The PDK used here is ASAP7 with modified .lib files: the timing, capacitance and power values were changed, while the .lef, .gds and wire RC files are unchanged. All results below are for the modified .lib, and differ from what the original PDK gives.

===== config.mk =====
export PLATFORM = asap7
export DESIGN_NAME = mem_stage_lsu
export DESIGN_NICKNAME = d
export VERILOG_FILES = /design/src/rtl/mem_stage_lsu.sv
export SDC_FILE = /design/constraint.sdc
export NUM_CORES = 1
export LEC_CHECK = 0
export BUFFER_PORTS_ARGS = -buffer_cell BUFx2_ASAP7_75t_R
export CORE_UTILIZATION = 40
export CORNER = TC
export DETAILED_ROUTE_END_ITERATION = 10
export HOLD_SLACK_MARGIN = 2.0
export PLACE_DENSITY_LB_ADDON = 0.25
export SETUP_SLACK_MARGIN = 15.0
export SYNTH_ARGS = -nofsm -noshare
export SYNTH_HDL_FRONTEND = slang
export SYNTH_SLANG_ARGS = --single-unit
export TC_NLDM_LIB_FILES = /design/modified/asap7sc7p5t_AO_RVT_TT_nldm_211120.lib /design/modified/asap7sc7p5t_INVBUF_RVT_TT_nldm_220122.lib /design/modified/asap7sc7p5t_OA_RVT_TT_nldm_211120.lib /design/modified/asap7sc7p5t_SIMPLE_RVT_TT_nldm_211120.lib /design/modified/asap7sc7p5t_SEQ_RVT_TT_nldm_220123.lib

===== constraint.sdc =====
# times in ps, capacitances in fF
create_clock -name clk -period 245 [get_ports clk]
set_input_delay 49 -clock clk [delete_from_list [all_inputs] [get_ports clk]]
set_output_delay 49 -clock clk [all_outputs]
set_load 5 [all_outputs]

===== src/rtl/mem_stage_lsu.sv =====
// MEM-stage load/store unit: turns the EX/MEM access into a req/gnt/rvalid data-memory
// transaction, stalls the pipeline while it is in flight and returns extended load data.
module mem_stage_lsu #(
   parameter int unsigned TIMEOUT_CYC = 64
) (
   input  logic        clk,
   input  logic        rst_n,
   input  logic        mem_valid,
   input  logic        mem_load,
   input  logic        mem_store,
   input  logic [2:0]  mem_funct3,
   input  logic [31:0] mem_addr,
   input  logic [31:0] mem_wdata,
   output logic        dmem_req,
   output logic        dmem_we,
   output logic [31:0] dmem_addr,
   output logic [3:0]  dmem_be,
   output logic [31:0] dmem_wdata,
   input  logic        dmem_gnt,
   input  logic        dmem_rvalid,
   input  logic [31:0] dmem_rdata,
   output logic        lsu_stall,
   output logic        lsu_done,
   output logic [31:0] lsu_rdata,
   output logic        lsu_err,
   output logic [1:0]  lsu_err_cause
);
   localparam int unsigned   CW       = (TIMEOUT_CYC > 1) ? $clog2(TIMEOUT_CYC) : 1;
   localparam logic [CW-1:0] CNT_LAST = CW'(TIMEOUT_CYC - 1);

   typedef enum logic [1:0] {S_IDLE, S_REQ, S_WAIT, S_DONE} state_e;
   state_e state_q, state_d;

   logic          access, f3_legal, misal, chk_err, timeout;
   logic [1:0]    chk_cause;
   logic [3:0]    be_new;
   logic [31:0]   wdata_new, load_ext;
   logic [7:0]    ld_byte;
   logic [15:0]   ld_half;
   logic [CW-1:0] cnt_q, cnt_d;
   logic          store_q, store_d, err_q, err_d;
   logic [2:0]    f3_q, f3_d;
   logic [1:0]    off_q, off_d, cause_q, cause_d;
   logic          req_q, req_d, we_q, we_d;
   logic [31:0]   addr_q, addr_d, wdata_q, wdata_d, rdata_q, rdata_d;
   logic [3:0]    be_q, be_d;

   // Decode of the access currently presented by EX/MEM.
   always_comb begin
      access = mem_valid & (mem_load | mem_store);
      case (mem_funct3)
         3'b000, 3'b001, 3'b010: f3_legal = 1'b1;
         3'b100, 3'b101:         f3_legal = ~mem_store;
         default:                f3_legal = 1'b0;
      endcase
      misal     = ((mem_funct3[1:0] == 2'b01) & mem_addr[0]) |
                  ((mem_funct3[1:0] == 2'b10) & (|mem_addr[1:0]));
      chk_err   = (mem_load & mem_store) | ~f3_legal | misal;
      chk_cause = ((mem_load & mem_store) | ~f3_legal) ? 2'b00 :
                  (mem_load ? 2'b01 : 2'b10);
      case (mem_funct3[1:0])
         2'b00: begin
            be_new    = 4'b0001 << mem_addr[1:0];
            wdata_new = {4{mem_wdata[7:0]}};
         end
         2'b01: begin
            be_new    = 4'b0011 << {mem_addr[1], 1'b0};
            wdata_new = {2{mem_wdata[15:0]}};
         end
         default: begin
            be_new    = 4'b1111;
            wdata_new = mem_wdata;
         end
      endcase
   end

   // Lane selection and extension of the returned word.
   always_comb begin
      ld_byte = dmem_rdata[{off_q, 3'b000} +: 8];
      ld_half = off_q[1] ? dmem_rdata[31:16] : dmem_rdata[15:0];
      case (f3_q)
         3'b000:  load_ext = {{24{ld_byte[7]}}, ld_byte};
         3'b100:  load_ext = {24'b0, ld_byte};
         3'b001:  load_ext = {{16{ld_half[15]}}, ld_half};
         3'b101:  load_ext = {16'b0, ld_half};
         default: load_ext = dmem_rdata;
      endcase
   end

   assign timeout = (cnt_q == CNT_LAST);

   always_ff @(posedge clk) begin
      if (!rst_n) state_q <= S_IDLE;
      else        state_q <= state_d;
   end

   always_comb begin
      state_d = state_q;
      case (state_q)
         S_IDLE: if (access) state_d = chk_err ? S_DONE : S_REQ;
         S_REQ: begin
            if (dmem_gnt)     state_d = (store_q | dmem_rvalid) ? S_DONE : S_WAIT;
            else if (timeout) state_d = S_DONE;
         end
         S_WAIT:  if (dmem_rvalid | timeout) state_d = S_DONE;
         default: state_d = S_IDLE;
      endcase
   end

   // Stall is gated by reset so every output reads 0 while rst_n is low.
   always_comb begin
      lsu_stall = rst_n & (((state_q == S_IDLE) & access) |
                           (state_q == S_REQ) | (state_q == S_WAIT));
      lsu_done  = (state_q == S_DONE);
      lsu_err   = (state_q == S_DONE) & err_q;
   end

   always_comb begin
      cnt_d   = cnt_q;
      store_d = store_q;
      f3_d    = f3_q;
      off_d   = off_q;
      err_d   = err_q;
      cause_d = cause_q;
      req_d   = req_q;
      we_d    = we_q;
      addr_d  = addr_q;
      be_d    = be_q;
      wdata_d = wdata_q;
      rdata_d = rdata_q;
      case (state_q)
         S_IDLE: begin
            if (access && chk_err) begin
               err_d   = 1'b1;
               cause_d = chk_cause;
            end else if (access) begin
               err_d   = 1'b0;
               cnt_d   = '0;
               store_d = mem_store;
               f3_d    = mem_funct3;
               off_d   = mem_addr[1:0];
               req_d   = 1'b1;
               we_d    = mem_store;
               addr_d  = {mem_addr[31:2], 2'b00};
               be_d    = be_new;
               wdata_d = wdata_new;
            end
         end
         S_REQ: begin
            cnt_d = cnt_q + 1'b1;
            if (dmem_gnt) begin
               req_d = 1'b0;
               if (!store_q && dmem_rvalid) rdata_d = load_ext;
            end else if (timeout) begin
               req_d   = 1'b0;
               err_d   = 1'b1;
               cause_d = 2'b11;
            end
         end
         S_WAIT: begin
            cnt_d = cnt_q + 1'b1;
            if (dmem_rvalid) begin
               rdata_d = load_ext;
            end else if (timeout) begin
               err_d   = 1'b1;
               cause_d = 2'b11;
            end
         end
         default: ;
      endcase
   end

   always_ff @(posedge clk) begin
      if (!rst_n) begin
         cnt_q   <= '0;
         store_q <= 1'b0;
         f3_q    <= 3'b0;
         off_q   <= 2'b0;
         err_q   <= 1'b0;
         cause_q <= 2'b0;
         req_q   <= 1'b0;
         we_q    <= 1'b0;
         addr_q  <= 32'b0;
         be_q    <= 4'b0;
         wdata_q <= 32'b0;
         rdata_q <= 32'b0;
      end else begin
         cnt_q   <= cnt_d;
         store_q <= store_d;
         f3_q    <= f3_d;
         off_q   <= off_d;
         err_q   <= err_d;
         cause_q <= cause_d;
         req_q   <= req_d;
         we_q    <= we_d;
         addr_q  <= addr_d;
         be_q    <= be_d;
         wdata_q <= wdata_d;
         rdata_q <= rdata_d;
      end
   end

   assign dmem_req      = req_q;
   assign dmem_we       = we_q;
   assign dmem_addr     = addr_q;
   assign dmem_be       = be_q;
   assign dmem_wdata    = wdata_q;
   assign lsu_rdata     = rdata_q;
   assign lsu_err_cause = cause_q;
endmodule


===== asap7_excerpts/config.mk =====
# From asap7/config.mk (excerpt)
# A value set with ?= is a default, which the design's own settings replace.
export DONT_USE_CELLS          = *x1p*_ASAP7* *xp*_ASAP7*
export DONT_USE_CELLS          += SDF* ICG*
export IO_PLACER_H             ?= M4
export IO_PLACER_V             ?= M5
export MIN_ROUTING_LAYER       ?= M2
export MIN_CLK_ROUTING_LAYER   ?= M4
export MAX_ROUTING_LAYER       ?= M7

===== asap7_excerpts/tech.lef =====
# From asap7/lef/asap7_tech_1x_201209.lef (excerpt)
LAYER M2
  TYPE ROUTING ;
  DIRECTION HORIZONTAL ;
  WIDTH 0.018 ;
  PITCH 0.045 0.036 ;
END M2
LAYER M3
  TYPE ROUTING ;
  DIRECTION VERTICAL ;
  PITCH 0.036 ;
  WIDTH 0.018 ;
END M3
LAYER M4
  TYPE ROUTING ;
  DIRECTION HORIZONTAL ;
  PITCH 0.048 ;
  WIDTH 0.024 ;
END M4
LAYER M5
  TYPE ROUTING ;
  DIRECTION VERTICAL ;
  PITCH 0.048 ;
  WIDTH 0.024 ;
END M5
LAYER M6
  TYPE ROUTING ;
  DIRECTION HORIZONTAL ;
  PITCH 0.064 ;
  WIDTH 0.032 ;
END M6
LAYER M7
  TYPE ROUTING ;
  DIRECTION VERTICAL ;
  PITCH 0.064 ;
  WIDTH 0.032 ;
  TYPE ROUTING ;
  DIRECTION VERTICAL ;
END M7
# From asap7/lef/asap7sc7p5t_28_R_1x_220121a.lef (excerpt)
SITE asap7sc7p5t
  CLASS CORE ;
  SIZE 0.054 BY 0.270 ;
END asap7sc7p5t

===== asap7_excerpts/setRC.tcl =====
# From asap7/setRC.tcl (excerpt)
# Resistance in kohm and capacitance in fF, per um of wire. Final timing uses extracted values instead.
set_layer_rc -layer M2 -resistance 4.62311E-02 -capacitance 1.84542E-01
set_layer_rc -layer M3 -resistance 3.63251E-02 -capacitance 1.53955E-01
set_layer_rc -layer M4 -resistance 2.03083E-02 -capacitance 1.89434E-01
set_layer_rc -layer M5 -resistance 1.93005E-02 -capacitance 1.71593E-01
set_layer_rc -layer M6 -resistance 1.18619E-02 -capacitance 1.76146E-01
set_layer_rc -layer M7 -resistance 1.25311E-02 -capacitance 1.47030E-01
set_wire_rc -signal -resistance 3.23151E-02 -capacitance 1.73323E-01
set_wire_rc -clock -resistance 5.13971E-02 -capacitance 1.44549E-01

===== asap7_excerpts/modified/cells.lib =====
/* modified .lib: these are not the original PDK's values */
/* Excerpt of the modified library that the flow read. It holds, for a selection of cell families,
   the type with the most total area after synthesis of run 1. Some cells of the worst setup path
   after synthesis of run 1 are included. Some of that path's arcs have their delay table, with only
   the index points near the path's slews and loads. Of an arc's conditions, only those that set its
   delay on the path are kept. The other tables are samples, cut to their first index points. Units
   and nominal conditions, the same in each file, are given once. Everything else is left out. */
/* /design/modified/asap7sc7p5t_AO_RVT_TT_nldm_211120.lib (modified) */
library (asap7sc7p5t_AO_RVT_TT_nldm_211120) {
  delay_model : table_lookup;
  capacitive_load_unit (1,ff);
  leakage_power_unit : "1pW";
  time_unit : "1ps";
  voltage_unit : "1V";
  nom_voltage : 0.7;
  lu_table_template (delay_template_7x7_x1) {
    variable_1 : input_net_transition;
    variable_2 : total_output_net_capacitance;
  }
  cell (AO21x1_ASAP7_75t_R) {
    area : 0.08748;
    leakage_power () {
      value : 48.5332;
    }
    pin (Y) {
      direction : output;
      function : "(A1 * A2) + (B)";
      max_capacitance : 46.08;
      timing () {
        related_pin : "B";
        timing_sense : positive_unate;
        timing_type : combinational;
        when : "(!A1 * A2)";
        cell_rise (delay_template_7x7_x1) {
          index_1 ("10, 20, 40");
          index_2 ("2.88, 5.76");
          values ( \
            "19.5661, 28.7255", \
            "21.9578, 31.1372", \
            "25.365, 34.58" \
          );
        }
      }
    }
    pin (A1) {
      direction : input;
      capacitance : 0.572706;
    }
    pin (A2) {
      direction : input;
      capacitance : 0.587121;
    }
    pin (B) {
      direction : input;
      capacitance : 0.587859;
    }
  }
}
/* /design/modified/asap7sc7p5t_INVBUF_RVT_TT_nldm_220122.lib (modified) */
library (asap7sc7p5t_INVBUF_RVT_TT_nldm_211120) {
  lu_table_template (delay_template_7x7_x1) {
    variable_1 : input_net_transition;
    variable_2 : total_output_net_capacitance;
  }
  cell (BUFx2_ASAP7_75t_R) {
    area : 0.0729;
    leakage_power () {
      value : 79.1271;
    }
    pin (Y) {
      direction : output;
      function : "A";
      max_capacitance : 92.16;
      timing () {
        related_pin : "A";
        timing_sense : positive_unate;
        timing_type : combinational;
        cell_rise (delay_template_7x7_x1) {
          index_1 ("20, 40");
          index_2 ("2.88, 5.76, 11.52");
          values ( \
            "21.6878, 26.8048, 36.5839", \
            "26.384, 31.5545, 41.3754" \
          );
        }
      }
    }
    pin (A) {
      direction : input;
      capacitance : 0.673192;
    }
  }
  cell (INVx1_ASAP7_75t_R) {
    area : 0.04374;
    leakage_power () {
      value : 39.3923;
    }
    pin (Y) {
      direction : output;
      function : "!A";
      max_capacitance : 46.08;
      timing () {
        related_pin : "A";
        timing_sense : negative_unate;
        timing_type : combinational;
        cell_fall (delay_template_7x7_x1) {
          index_1 ("20, 40, 80");
          index_2 ("2.88, 5.76");
          values ( \
            "18.7697, 28.2509", \
            "25.0749, 35.75", \
            "33.8605, 48.0853" \
          );
        }
      }
    }
    pin (A) {
      direction : input;
      capacitance : 0.694319;
    }
  }
}
/* /design/modified/asap7sc7p5t_OA_RVT_TT_nldm_211120.lib (modified) */
library (asap7sc7p5t_OA_RVT_TT_nldm_211120) {
  lu_table_template (delay_template_7x7_x1) {
    variable_1 : input_net_transition;
    variable_2 : total_output_net_capacitance;
  }
  power_lut_template (power_template_7x7_x1) {
    variable_1 : input_transition_time;
    variable_2 : total_output_net_capacitance;
  }
  cell (OA211x2_ASAP7_75t_R) {
    area : 0.11664;
    leakage_power () {
      value : 69.7162;
    }
    pin (Y) {
      direction : output;
      function : "(A1 * B * C) + (A2 * B * C)";
      max_capacitance : 92.16;
      internal_power () {
        related_pin : "C";
        when : "(!A1 * A2 * B)";
        rise_power (power_template_7x7_x1) {
          index_1 ("5, 10, 20");
          index_2 ("1.44, 2.88, 5.76");
          values ( \
            "0.153259, 0.158293, 0.164725", \
            "0.151654, 0.156801, 0.163675", \
            "0.15051, 0.155263, 0.161724" \
          );
        }
      }
    }
    pin (A1) {
      direction : input;
      capacitance : 0.644281;
    }
    pin (A2) {
      direction : input;
      capacitance : 0.682319;
    }
    pin (B) {
      direction : input;
      capacitance : 0.519832;
    }
    pin (C) {
      direction : input;
      capacitance : 0.533879;
    }
  }
  cell (OAI21x1_ASAP7_75t_R) {
    area : 0.11664;
    pin (Y) {
      direction : output;
      function : "(!A1 * !A2) + (!B)";
      max_capacitance : 46.08;
      timing () {
        related_pin : "A1";
        timing_sense : negative_unate;
        timing_type : combinational;
        cell_rise (delay_template_7x7_x1) {
          index_1 ("5, 10");
          index_2 ("1.44, 2.88, 5.76, 11.52");
          values ( \
            "8.69972, 12.4326, 19.8164, 34.5363", \
            "9.71982, 13.4762, 20.8363, 35.581" \
          );
        }
      }
    }
    pin (A1) {
      direction : input;
      capacitance : 1.46837;
    }
    pin (A2) {
      direction : input;
      capacitance : 1.2573;
    }
    pin (B) {
      direction : input;
      capacitance : 1.65091;
    }
  }
}
/* /design/modified/asap7sc7p5t_SIMPLE_RVT_TT_nldm_211120.lib (modified) */
library (asap7sc7p5t_SIMPLE_RVT_TT_nldm_211120) {
  lu_table_template (delay_template_7x7_x1) {
    variable_1 : input_net_transition;
    variable_2 : total_output_net_capacitance;
  }
  power_lut_template (power_template_7x7_x1) {
    variable_1 : input_transition_time;
    variable_2 : total_output_net_capacitance;
  }
  cell (AND2x2_ASAP7_75t_R) {
    area : 0.08748;
    leakage_power () {
      value : 82.3823;
    }
    pin (Y) {
      direction : output;
      function : "(A * B)";
      max_capacitance : 92.16;
      timing () {
        related_pin : "B";
        timing_sense : positive_unate;
        timing_type : combinational;
        cell_fall (delay_template_7x7_x1) {
          index_1 ("20, 40, 80, 160");
          index_2 ("1.44, 2.88");
          values ( \
            "21.9352, 24.7175", \
            "27.7493, 30.6282", \
            "35.9384, 39.0054", \
            "47.4341, 50.8631" \
          );
        }
      }
    }
    pin (A) {
      direction : input;
      capacitance : 0.502659;
    }
    pin (B) {
      direction : input;
      capacitance : 0.547375;
    }
  }
  cell (NAND2x1_ASAP7_75t_R) {
    area : 0.08748;
    leakage_power () {
      value : 35.5818;
    }
    pin (Y) {
      direction : output;
      function : "(!A) + (!B)";
      max_capacitance : 46.08;
      timing () {
        related_pin : "A";
        timing_sense : negative_unate;
        timing_type : combinational;
        cell_rise (delay_template_7x7_x1) {
          index_1 ("5, 10");
          index_2 ("0.72, 1.44");
          values ( \
            "7.1602, 9.2055", \
            "8.34382, 10.4563" \
          );
        }
      }
    }
    pin (A) {
      direction : input;
      capacitance : 1.24763;
    }
    pin (B) {
      direction : input;
      capacitance : 1.24782;
    }
  }
  cell (NOR2x1_ASAP7_75t_R) {
    area : 0.08748;
    leakage_power () {
      value : 51.6996;
    }
    pin (Y) {
      direction : output;
      function : "(!A * !B)";
      max_capacitance : 46.08;
      timing () {
        related_pin : "A";
        timing_sense : negative_unate;
        timing_type : combinational;
        cell_rise (delay_template_7x7_x1) {
          index_1 ("5, 10, 20");
          index_2 ("0.72, 1.44");
          values ( \
            "7.50189, 9.76969", \
            "8.71725, 11.003", \
            "10.6469, 13.1903" \
          );
        }
      }
    }
    pin (A) {
      direction : input;
      capacitance : 1.12152;
    }
    pin (B) {
      direction : input;
      capacitance : 1.13924;
    }
  }
  cell (OR2x2_ASAP7_75t_R) {
    area : 0.08748;
    leakage_power () {
      value : 81.1004;
    }
    pin (Y) {
      direction : output;
      function : "(A) + (B)";
      max_capacitance : 92.16;
      timing () {
        related_pin : "A";
        timing_sense : positive_unate;
        timing_type : combinational;
        cell_rise (delay_template_7x7_x1) {
          index_1 ("5, 10");
          index_2 ("1.44, 2.88, 5.76");
          values ( \
            "16.0735, 19.0044, 24.2474", \
            "17.6061, 20.5508, 25.7962" \
          );
        }
      }
      internal_power () {
        related_pin : "B";
        rise_power (power_template_7x7_x1) {
          index_1 ("5, 10");
          index_2 ("1.44, 2.88");
          values ( \
            "0.133549, 0.140359", \
            "0.130514, 0.137273" \
          );
        }
      }
    }
    pin (A) {
      direction : input;
      capacitance : 0.73474;
    }
    pin (B) {
      direction : input;
      capacitance : 0.755108;
    }
  }
  cell (TIELOx1_ASAP7_75t_R) {
    area : 0.04374;
    leakage_power () {
      value : 1.19202;
    }
    pin (L) {
      direction : output;
      function : "0";
    }
  }
}
/* /design/modified/asap7sc7p5t_SEQ_RVT_TT_nldm_220123.lib (modified) */
library (asap7sc7p5t_SEQ_RVT_TT_nldm_220123) {
  lu_table_template (delay_template_7x7) {
    variable_1 : input_net_transition;
    variable_2 : total_output_net_capacitance;
  }
  power_lut_template (passive_power_template_7x1) {
    variable_1 : input_transition_time;
  }
  cell (DFFHQNx1_ASAP7_75t_R) {
    area : 0.2916;
    leakage_power () {
      value : 126.355;
    }
    pin (QN) {
      direction : output;
      function : "IQN";
      max_capacitance : 46.08;
      timing () {
        related_pin : "CLK";
        timing_sense : non_unate;
        timing_type : rising_edge;
        cell_rise (delay_template_7x7) {
          index_1 ("5, 10, 20");
          index_2 ("2.88, 5.76");
          values ( \
            "62.0827, 75.9226", \
            "63.8849, 77.7229", \
            "67.2741, 81.1132" \
          );
        }
      }
    }
    pin (CLK) {
      direction : input;
      capacitance : 0.674125;
      internal_power () {
        when : "(!D * !QN)";
        fall_power (passive_power_template_7x1) {
          index_1 ("5, 10");
          values ( \
            "0.424639, 0.4221" \
          );
        }
      }
    }
    pin (D) {
      direction : input;
      capacitance : 0.793527;
    }
    ff (IQN,IQNN) {
      clocked_on : "CLK";
      next_state : "!D";
    }
  }
}

(results with the modified .lib)
# After elaboration in Yosys (flattened, before gate mapping)
# Index checks and enable logic that the tools add are counted.
# word_totals
reg_bits,116
out_inout_bits,107
wordCells,117
# op_classes
addsub,1
n_eq_ne,24
shifts,3
muxes,37
n_bitwise,18
n_reduce_logical,22
# ops
op,n
$pmux 32 s2,2
$pmux 32 s4,1
$mux 32,3
$shiftx 32x6->8,1
$mux 2,11
$mux 16,1
$reduce_and 4->1,4
$ne 2x2->1 const B,7
$eq 3x3->1 const B,4
$mux 6,2
$pmux 2 s3,2
$pmux 6 s2,1
$mux 1,10
$reduce_and 3->1,3
$or 1x1->1,8
$pmux 4 s2,1
$and 1x1->1,7
$add 6x1->6 const B,1
$eq 2x2->1 const B,3
$eq 3x1->1 const B,2
$eq 6x6->1 const B,1
$logic_not 3->1,2
$reduce_bool 2->1,3
$reduce_or 2->1,3
other kinds (15),22

# Longest topological paths before layout
# Gate-level depths: netlist of run 1.
# depth
word_depth,9
mapped_depth,8
mapped_depth_nobuf,6

# Least setup slack after synthesis of run 1
# OpenSTA, ideal clock, no wires.
# synth_timing
path_kind,flip-flop to flip-flop
startpoint,register state_q[1]
endpoint,"register rdata_q[20], in the netlist lsu_rdata[20]"
arrival_time_ps,233.4
required_ps,228.3
path_slack_ps,-5.0
stages_incl_launch_ff,7
n_path_buf,1
period_less_slack_ps,250.0
cell_sequence,DFFHQNx1 INVx1 AND2x2 OAI21x1 AO21x1 BUFx2 OA211x2
# synth_between
elab_chain_cells,3
# synth_lines
element,line,text
"start, declared",32,"state_e state_q, state_d;"
"start signal, assigned",94,else state_q <= state_d;
$eq 2x1->1 / $eq 2x2->1 (equally long branches),131,case (state_q)
"$ne 2x1->1 (no source line), or another cell as far along",-,
$reduce_and 4->1 (no source line),-,
"end signal, assigned",199,rdata_q <= rdata_d;
"end, declared",45,"logic [31:0] addr_q, addr_d, wdata_q, wdata_d, rdata_q, rdata_d;"
# Several ways; a longest one is shown, not always the timed one.
# A chain may end at the register's enable or synchronous reset.

# Worst setup path after layout of run 1
# layout_timing
startpoint,register state_q[1]
endpoint,output port lsu_stall
# layout_between
elab_chain_cells,5
# layout_lines
element,line,text
$logic_not 2->1,112,lsu_stall = rst_n & (((state_q == S_IDLE) & access) |
$and 1x1->1,112,
$or 1x1->1,112,
$or 1x1->1 *,113,(state_q == S_REQ) | (state_q == S_WAIT));
$and 1x1->1 *,112,
"end, declared",22,"output logic lsu_stall,"
# Mark *: on every way between the ends. The rest lies on a longest branch, timed or not.

# Cells and area after synthesis of run 1, for the excerpt's cell types
# synth_cell_usage
lib_cell,n,total_area_um2
DFFHQNx1,116,33.826
OA211x2,111,12.947
OR2x2,62,5.424
INVx1,118,5.161
AND2x2,52,4.549
NAND2x1,43,3.762
AO21x1,42,3.674
BUFx2,36,2.624
OAI21x1,6,0.700
NOR2x1,7,0.612
TIELOx1,1,0.044
other types (21),98,11.358
all cells,692,84.681

# Slew, load and delay along the worst setup path after synthesis of run 1
# OpenSTA, ideal clock, no wires.
# synth_launch
path_kind,flip-flop to flip-flop
launch_clk_at_ps,0.0
# synth_arcs
lib_cell,arc,edges,input_slew_ps,load_fF,arc_delay_ps,t_out_ps
DFFHQNx1,CLK->QN,rise->rise,0.0,5.54,73.1,73.1
INVx1,A->Y,rise->fall,61.3,4.32,36.1,109.1
AND2x2,B->Y,fall->fall,42.3,1.45,28.2,137.4
OAI21x1,A1->Y,fall->rise,9.9,3.86,15.9,153.3
AO21x1,B->Y,rise->rise,26.7,4.54,28.4,181.7
BUFx2,A->Y,rise->rise,34.9,6.38,31.4,213.1
OA211x2,A1->Y,rise->rise,27.1,0.79,20.3,233.4
# synth_path_end
arrival_time_ps,233.4
required_ps,228.3
path_slack_ps,-5.0

(results with the modified .lib)
==> results of run 1 <==
## cell usage after synthesis (3+ instances only)
| master | count |
|---|---|
| INVx1 | 118 |
| DFFHQNx1 | 116 |
| OA211x2 | 111 |
| OR2x2 | 62 |
| AND2x2 | 52 |
| NAND2x1 | 43 |
| AO21x1 | 42 |
| BUFx2 | 36 |
| OR3x1 | 21 |
| AO22x1 | 19 |
| OA21x2 | 15 |
| NOR2x1 | 7 |
| AND3x1 | 6 |
| OAI21x1 | 6 |
| BUFx3 | 5 |
| AO222x2 | 4 |
| AO32x1 | 4 |
| BUFx6f | 4 |
| AO221x1 | 3 |
## final timing paths
check	to	slack (ps)	depth (start not counted)	from
setup reg to reg	lsu_rdata[26]	-9	9	state_q[0]
hold reg to reg	err_q	67	2	err_q
setup / recovery	lsu_stall	-36	4	state_q[1]
hold / removal	lsu_rdata[20]	6	3	dmem_rdata[20]
## registers in the layout, indices dropped and copies added, names as in the netlist, 2 cells and up
signal,flops
cnt_q,6
lsu_err_cause,2
lsu_rdata,32
dmem_be,4
dmem_wdata,32
state_q,2
off_q,2
f3_q,3
dmem_addr,30
## layout make-up
class | count | area (µm²)
Clock inverter | 15 | 1.735
Inverter | 120 | 5.395
Fill cell | 1127 | 89.68
Multi-Input combinational cell | 411 | 42.85
Timing Repair Buffer | 311 | 27.05
Tie cell | 2 | 0.08748
Sequential cell | 116 | 33.84
Clock buffer | 17 | 3.368
Tap cell | 106 | 3.091
## through the flow
step | cell area, µm² | hold slack (ps) | util, % | setup slack (ps)
finish | 117.4 | 6.302 | 56.70 | -35.90
global route | 117.4 | 2.916 | 56.70 | -42.80
CTS | 112.6 | 5.564 | 54.37 | -36.23
detailed placement | 104.0 | 67.56 | 50.20 | 3.212
global placement | 104.0 | 67.50 | 50.20 | 5.655
floorplan | 85.69 | 57.14 | - | -3.323
## cells by family after synthesis
kind of cell | synth area share [%]
compound gates | 28.13
simple gates | 21.32
buf+inv | 10.55
flops | 39.94
other cells | 0.05165
## what timing repair did
action | 4_1_cts | 5_1_grt
hold endpoints to repair | 1 | 0
gates resized for setup | 48 | 49
gates cloned | 4 | 8
setup buffers | 13 | 32
endpoints found under the setup margin | 35 | 148
hold buffers | 1 | 0
pin swaps | 67 | 49
## worst max-delay path, delay by kind of cell (launching register included)
| family | cells | cell delay (ps) |
|---|---|---|
| flip-flops | 1 | 67 |
| AO/OA/AOI/OAI | 1 | 26 |
| AND/OR/NAND/NOR | 1 | 24 |
| buffers and inverters | 2 | 37 |
## per-layer routing
metal / vias to the layer above / part of all wire [%] / global-route usage [%] / wire length (µm)
M1: 2910 / - / - / -
M2: 3723 / 38 / 20.66 / 856
M3: 497 / 46 / 18.24 / 1019
M4: 154 / 10 / 3.995 / 233
M5: 2 / 5.6 / 3.772 / 125
M6: 2 / 0 / 0 / 0
M7: - / 0 / 0 / 0
## power groups by stage
stage          combinational, W  sequential (W)  clock, W
2_1_floorplan          0.000326        0.000516         0
3_3_place_gp           0.000444        0.000515         0
3_5_place_dp           0.000444        0.000515         0
4_1_cts                0.000486        0.000505  0.000623
5_1_grt                0.000549        0.000502  0.000642
6_report               0.000529        0.000500  0.000616
==> metrics.txt, run 1 <==
switching power=0.0006485 W; Min-Delay Path Class=in2reg; CP most frequent cell=BUFx6f; row cnt=53; final cell count without fillers=1098; final setup fails=85; Yosys top cell area share=39.94%; slowest CP cell=DFFHQNx2; cell accounting for the most synthesized area=DFFHQNx1; Worst Setup End Kind=output port; HPWL after DPL=1.612 mm; Yosys warning count=1; Tmin final=280.9 ps; Synth Register Bits=116; htree depth=4; setup tns final=-421.1 ps; DR WL/cell=2.035 µm; clock share of power=between 30% and 40%; port bufs=210; Die Ht=16.55 µm; IO Count=213; Mapped Cells=692; post-synthesis sequential area ratio=39.94%; fraction of layout cells with a size suffix above 1=61.79%; Total Wirelength=2.234 mm; final net count=1085; CTS Buf Count=17; CP peak stage delay=67 ps; Async S/R FF share, synth=0%; Placed Cells=~1000; CTS clock-pin slew for the worst setup and hold paths=17 ps; Synth Flop Type=DFFHQNx1; Syn-to-layout area delta=38.65%; Max Fanout on Critical Path=4; f_max=between 3000 and 4000 MHz; most common cell after layout, fill and taps aside=BUFx2; clock latency on the worst-skew pair=approximately 76 ps; top cells by area, synth=DFFHQNx1 40%, OA211x2 15%, OR2x2 6.4%; unrepaired setup endpoints after global routing=true; clock skew=roughly 5.0 ps; GRT Overall Usage=9.514%; status=finished with violations; CTS tree=built; largest net degree at the start of global routing=90; Combinational Power Share=32.1%; crit-path cells=BUFx6f -> OR2x6 -> OA211x2 -> BUFx6f; critical path class=reg2out; DRC viols=0; setup ws final=-35.90 ps; Worst VDD drop=4.340 mV; Power, Total=between 0.0015 and 0.002 W; Tcrit/Tclk final=114.7%; crit path launch type=flip-flop; part of the power in registers=30.4%; # clock sinks=~120; global-route wire length before repair=3.360 mm; Worst slew margin=between 60% and 70%; Sw Ratio=between 30 and 40%; die area=approximately 270 µm²; final hold vios=0; antenna-violating nets left=0; Cell Area, Synth=84.68 µm²; CTS Buffer Depth=2; syn_area_per_cell=0.1224 µm²; Antenna Cells=0; Pleak=69.56 nW; GPL Wtd Cong=0.5495; First DRT Iteration DRCs=~130; number of library cell types mapped by synthesis=32; most frequent cells in the layout=188 x BUFx2, 115 x INVx1, 115 x DFFHQNx1, 111 x OA211x2, 90 x BUFx3; Pre-antenna DRT Iters=4; Root Buffer=BUFx4; via count=7288; vias in the first global route=6594; core footprint=207.1 µm²; Slew Limit Fails=0; Overflow after GRT=0; Power Density=~14000 nW/µm²; Via density=6.638; chip width=16.55 µm; Cell Int Power=between 0.0009 and 0.001 W; maxcap violations=0; WP data required=196 ps; worst path arrival time=232 ps; Initial Utilization=40.89%; violated checks=setup timing; Worst Tran Pin Value=114.6 ps
(Power assumes the default switching activity.)
==> run 2, diff against run 1 <==
--- a/config.mk
+++ b/config.mk
@@ -12,6 +12,7 @@
 export HOLD_SLACK_MARGIN = 2.0
 export PLACE_DENSITY_LB_ADDON = 0.25
 export SETUP_SLACK_MARGIN = 15.0
+export SLEW_MARGIN = 20
 export SYNTH_ARGS = -nofsm -noshare
 export SYNTH_HDL_FRONTEND = slang
 export SYNTH_SLANG_ARGS = --single-unit
==> constraint.sdc (replaced) <==
# times in ps, capacitances in fF
create_clock -name clk -period 310 [get_ports clk]
set_input_delay 62 -clock clk [delete_from_list [all_inputs] [get_ports clk]]
set_output_delay 62 -clock clk [all_outputs]
set_load 5 [all_outputs]
(results with the modified .lib)
==> metrics.txt, run 2 (same netlist as run 1, synthesis figures left out) <==
status=completed; Worst slew margin=between 60% and 70%; post-route M2 wirelength=around 800 µm; port bufs=210; First DRT Iteration DRCs=approximately 160; Overflow after GRT=0; worst path arrival time=about 230 ps; CTS Buf Count=17; GPL Wtd Cong=about 0.55; largest net degree at the start of global routing=117; antenna-violating nets left=0; Pleak=57.72 nW; worst hold slack=10.22 ps; htree depth=4; final net count=roughly 1000; via count=6820; Slew Limit Fails=0; CP peak stage delay=75 ps; # clock sinks=about 120; Pre-antenna DRT Iters=4; Tcrit/Tclk final=~94%; core footprint=a little over 200 µm²; final hold vios=0; vias in the first global route=6280; M3 Routed Length=905 µm; Syn-to-layout area delta=26.53%; critical path class=reg2out; clock skew=5.887 ps; Worst Setup End Kind=output port; Worst Tran Pin Value=119.0 ps; crit-path cells=OR2x6 -> OA211x2 -> BUFx6f; DR WL/cell=2.029 µm; CTS Buffer Depth=2; final setup fails=0; Via density=6.699; Min-Delay Path Class=in2reg; global-route wire length before repair=3.237 mm; M4 WL=between 200 and 250 µm; Max Fanout on Critical Path=4; CTS clock-pin slew for the worst setup and hold paths=15 ps; GRT Overall Usage=a little under a tenth; maxcap violations=0; row cnt=53; f_max=3444 MHz; IO Count=213; unrepaired setup endpoints after global routing=true; WP data required=248 ps; Antenna Cells=0; fraction of layout cells with a size suffix above 1=56.80%; setup tns final=0 ps; slowest CP cell=DFFHQNx2; Tmin final=slightly below 300 ps; Power Density=11530 nW/µm²; Root Buffer=BUFx4; Total Wirelength=about 2.1 mm; Fill cells=1171; HPWL after DPL=roughly 1.5 mm; die area=273.9 µm²; crit path launch type=flip-flop; clock latency on the worst-skew pair=76 ps; chip width=16.55 µm; most common cell after layout, fill and taps aside=BUFx2; CTS tree=built; Die Ht=16.55 µm; most frequent cells in the layout=209 x BUFx2, 118 x INVx1, 114 x DFFHQNx1, 111 x OA211x2, 61 x OR2x2; Initial Utilization=between 40% and 50%; DRC viols=0; Worst VDD drop=about 3.4 mV
==> run 2: routing by layer <==
layer | GRT usage, % | vias up | part of all wire [%]
M7 | 0 | - | 0
M6 | 0 | 0 | 0
M5 | 3.510 | 0 | 5.3
M4 | 4.769 | 138 | 11
M3 | 16.32 | 424 | 44
M2 | 20.32 | 3510 | 40
M1 | - | 2748 | -
==> run 2: cell type report <==
class                   instances  area [µm²]  share of cell area (%)
multi-input cells             410       41.96                   39.16
well taps                     106       3.091                   2.885
tie cells                       2     0.08748                 0.08164
repair buffers                232       17.90                   16.71
clock inverters                14       1.487                   1.388
clock buffers                  18       3.441                   3.211
flip-flops and latches        116       33.85                   31.60
inverters                     120       5.322                   4.967
==> run 2: critical path: cells and delay by family (launching register included) <==
family,cells,cell delay (ps)
flops,1,75
simple gates,1,33
compound gates,1,26
buf+inv,1,17
==> run 2: report_power, final <==
part	internal, W	leakage (nW)	switching, W
logic	0.000143	39.4	0.000203
clock network	0.000226	4.12	0.000265
registers	0.000375	14.2	0.0000231
==> run 2: metrics by stage <==
| stage | worst slack (ps) | cell area, µm² | cells | util (%) | power [W] |
|---|---|---|---|---|---|
| floorplan | 59.97 | 84.72 | 693 | - | 0.0006605 |
| CTS | 15.17 | 106.8 | 1015 | 51.58 | 0.001237 |
| detailed placement | 35.75 | 101.2 | 978 | 48.88 | 0.0007440 |
| finish | 19.62 | 107.1 | 1018 | 51.74 | 0.001235 |
| global placement | 38.43 | 101.2 | 978 | 48.88 | 0.0007438 |
| global route | 12.35 | 107.1 | 1018 | 51.74 | 0.001272 |
==> run 2: timing repair <==
item	in CTS	in global routing
setup buffers	5	3
setup endpoints to repair	3	2
hold buffers	0	0
pin swaps	2	3
resized for setup	7	3
==> run 2: path summary, 6_finish.rpt <==
check / slack (ps) / startpoint / end / cells after the start
worst min-delay path: 10 / mem_funct3[2] / f3_q[2] / 2
worst max-delay path: 20 / state_q[0] / lsu_stall / 3
worst min register to register: 68 / dmem_addr[18] / dmem_addr[18] / 2
worst max register to register: 29 / state_q[0] / dmem_addr[17] / 7
==> run 3, diff against run 2 <==
--- a/config.mk
+++ b/config.mk
@@ -8,6 +8,7 @@
 export BUFFER_PORTS_ARGS = -buffer_cell BUFx2_ASAP7_75t_R
 export CORE_UTILIZATION = 40
 export CORNER = TC
+export CTS_CLUSTER_DIAMETER = 50
 export DETAILED_ROUTE_END_ITERATION = 10
 export HOLD_SLACK_MARGIN = 2.0
 export PLACE_DENSITY_LB_ADDON = 0.25
==> constraint.sdc (replaced) <==
# times in ps, capacitances in fF
create_clock -name clk -period 300 [get_ports clk]
set_input_delay 60 -clock clk [delete_from_list [all_inputs] [get_ports clk]]
set_output_delay 60 -clock clk [all_outputs]
set_load 5 [all_outputs]
(results with the modified .lib)
==> metrics.txt, run 3 (same netlist as run 1, synthesis figures left out) <==
Slew Limit Fails=0; GRT Overall Usage=a little under a tenth; Total Wirelength=2.140 mm; Max Fanout on Critical Path=4; CP peak stage delay=75 ps; First DRT Iteration DRCs=170; DRC viols=0; Tmin final=between 200 and 300 ps; slowest CP cell=DFFHQNx2; Antenna Cells=0; vias in the first global route=6479; GRT M2 Usage=20.51%; Final Util=a little over half; Min-Delay Path Class=in2reg; row cnt=53; final hold vios=0; CTS Buffer Depth=2; post-route M2 wirelength=851 µm; htree depth=4; chip width=between 15 and 20 µm; Worst slew margin=37.54%; critical path class=reg2out; crit path launch type=flip-flop; fraction of layout cells with a size suffix above 1=between 50% and 60%; status=completed; setup tns final=0 ps; maxcap violations=0; HPWL after DPL=1.593 mm; CTS Buf Count=17; gr busiest metal=M2; final cell count without fillers=1030; DR WL/cell=~2.1 µm; via count=approximately 7000; Power Density=11780 nW/µm²; largest net degree at the start of global routing=64; final setup fails=0; most frequent cells in the layout=210 x BUFx2, 118 x INVx1, 114 x DFFHQNx1, 111 x OA211x2, 61 x OR2x2; Worst Setup End Kind=output port; M4 WL=239 µm; clock skew=around 12 ps; Pre-antenna DRT Iters=4; CTS tree=built; Power, Total=0.001286 W; Placed Cells=984; crit-path cells=OR2x6 -> OA211x2 -> BUFx6f; final net count=1017; M3 Routed Length=a little over 900 µm; Root Buffer=BUFx4; GPL Wtd Cong=between 0.5 and 0.6; WP data required=about 240 ps; die area=273.9 µm²; core footprint=approximately 210 µm²; Via density=6.731; global routing usage on M4=4.797%; CTS clock-pin slew for the worst setup and hold paths=17 ps; Pleak=60.36 nW; Initial Utilization=between 40% and 50%; M3 Usage GRT=16.41%; Buf/Inv on CP=1; port bufs=210; global-route wire length before repair=3.289 mm; Worst VDD drop=3.436 mV; # clock sinks=116; unrepaired setup endpoints after global routing=true; Die Ht=16.55 µm; CP top delay family=flip-flops; IO Count=between 200 and 250; Worst Tran Pin Value=199.9 ps; antenna-violating nets left=0; Tcrit/Tclk final=98.06%; most common cell after layout, fill and taps aside=BUFx2; clock latency on the worst-skew pair=82 ps; worst path arrival time=234 ps; f_max=3399 MHz; Syn-to-layout area delta=29.01%; Overflow after GRT=0
==> run 3: changes by cell type in the layout (fill, tap and decap cells not counted), sizes merged <==
cell     previous run  this run
BUF               250       262
INV               133       132
CKINVDC             1         2
==> run 3: routing by layer <==
| metal | up-vias | share of wire (%) |
|---|---|---|
| M2 | 3562 | 40 |
| M6 | 0 | 0 |
| M3 | 464 | 43 |
| M7 | - | 0 |
| M4 | 135 | 11 |
| M5 | 0 | 6.0 |
| M1 | 2772 | - |
==> run 3: repair_timing <==
action | 4_1_cts | 5_1_grt
pin swaps | 3 | 14
gates resized for setup | 10 | 8
hold buffers | 0 | 2
setup buffers | 6 | 3
hold endpoints to repair | 0 | 2
cloned | 0 | 3
endpoints found under the setup margin | 3 | 56
==> run 3: cell type report <==
class                      count  area [µm²]
inverter                     120       5.322
tap                          106       3.091
sequential                   116       33.85
fill                        1173       97.85
multi-input combinational    410       42.03
clock buffer                  18       3.441
tie                            2     0.08748
clock inverter                14       1.691
timing repair buffer         244       19.73
==> run 3: worst paths after layout <==
kind / start / end / cells past startpoint / slack [ps]
hold / removal: mem_valid / state_q[0] / 4 / 6
setup / recovery: state_q[1] / lsu_stall / 3 / 6
hold reg to reg: dmem_addr[29] / dmem_addr[29] / 2 / 68
setup reg to reg: state_q[0] / dmem_wdata[31] / 9 / 19
==> run 3: worst register-to-register path: stages, from the launching register on <==
cell and delay (ps):
DFFHQNx2 69, BUFx3 22, BUFx6f 14, AND2x4 20, NAND2x2 8, OR3x2 43, BUFx6f 23, BUFx16f 21
OR3x1 28, OA211x2 24
==> run 3: metrics by stage <==
step,setup slack (ps),cell area (µm²),hold slack (ps)
2_1_floorplan,49.97,84.72,65.36
3_3_place_gp,29.76,101.8,68.11
3_5_place_dp,28.66,101.8,67.32
4_1_cts,8.505,107.7,4.814
5_1_grt,-0.5491,109.2,4.465
6_report,5.816,109.2,6.490
==> run 3: power breakdown <==
part	internal [W]	switching [W]
registers	0.000388	0.0000239
logic	0.000154	0.000213
clock network	0.000233	0.000275
total	0.000775	0.000511
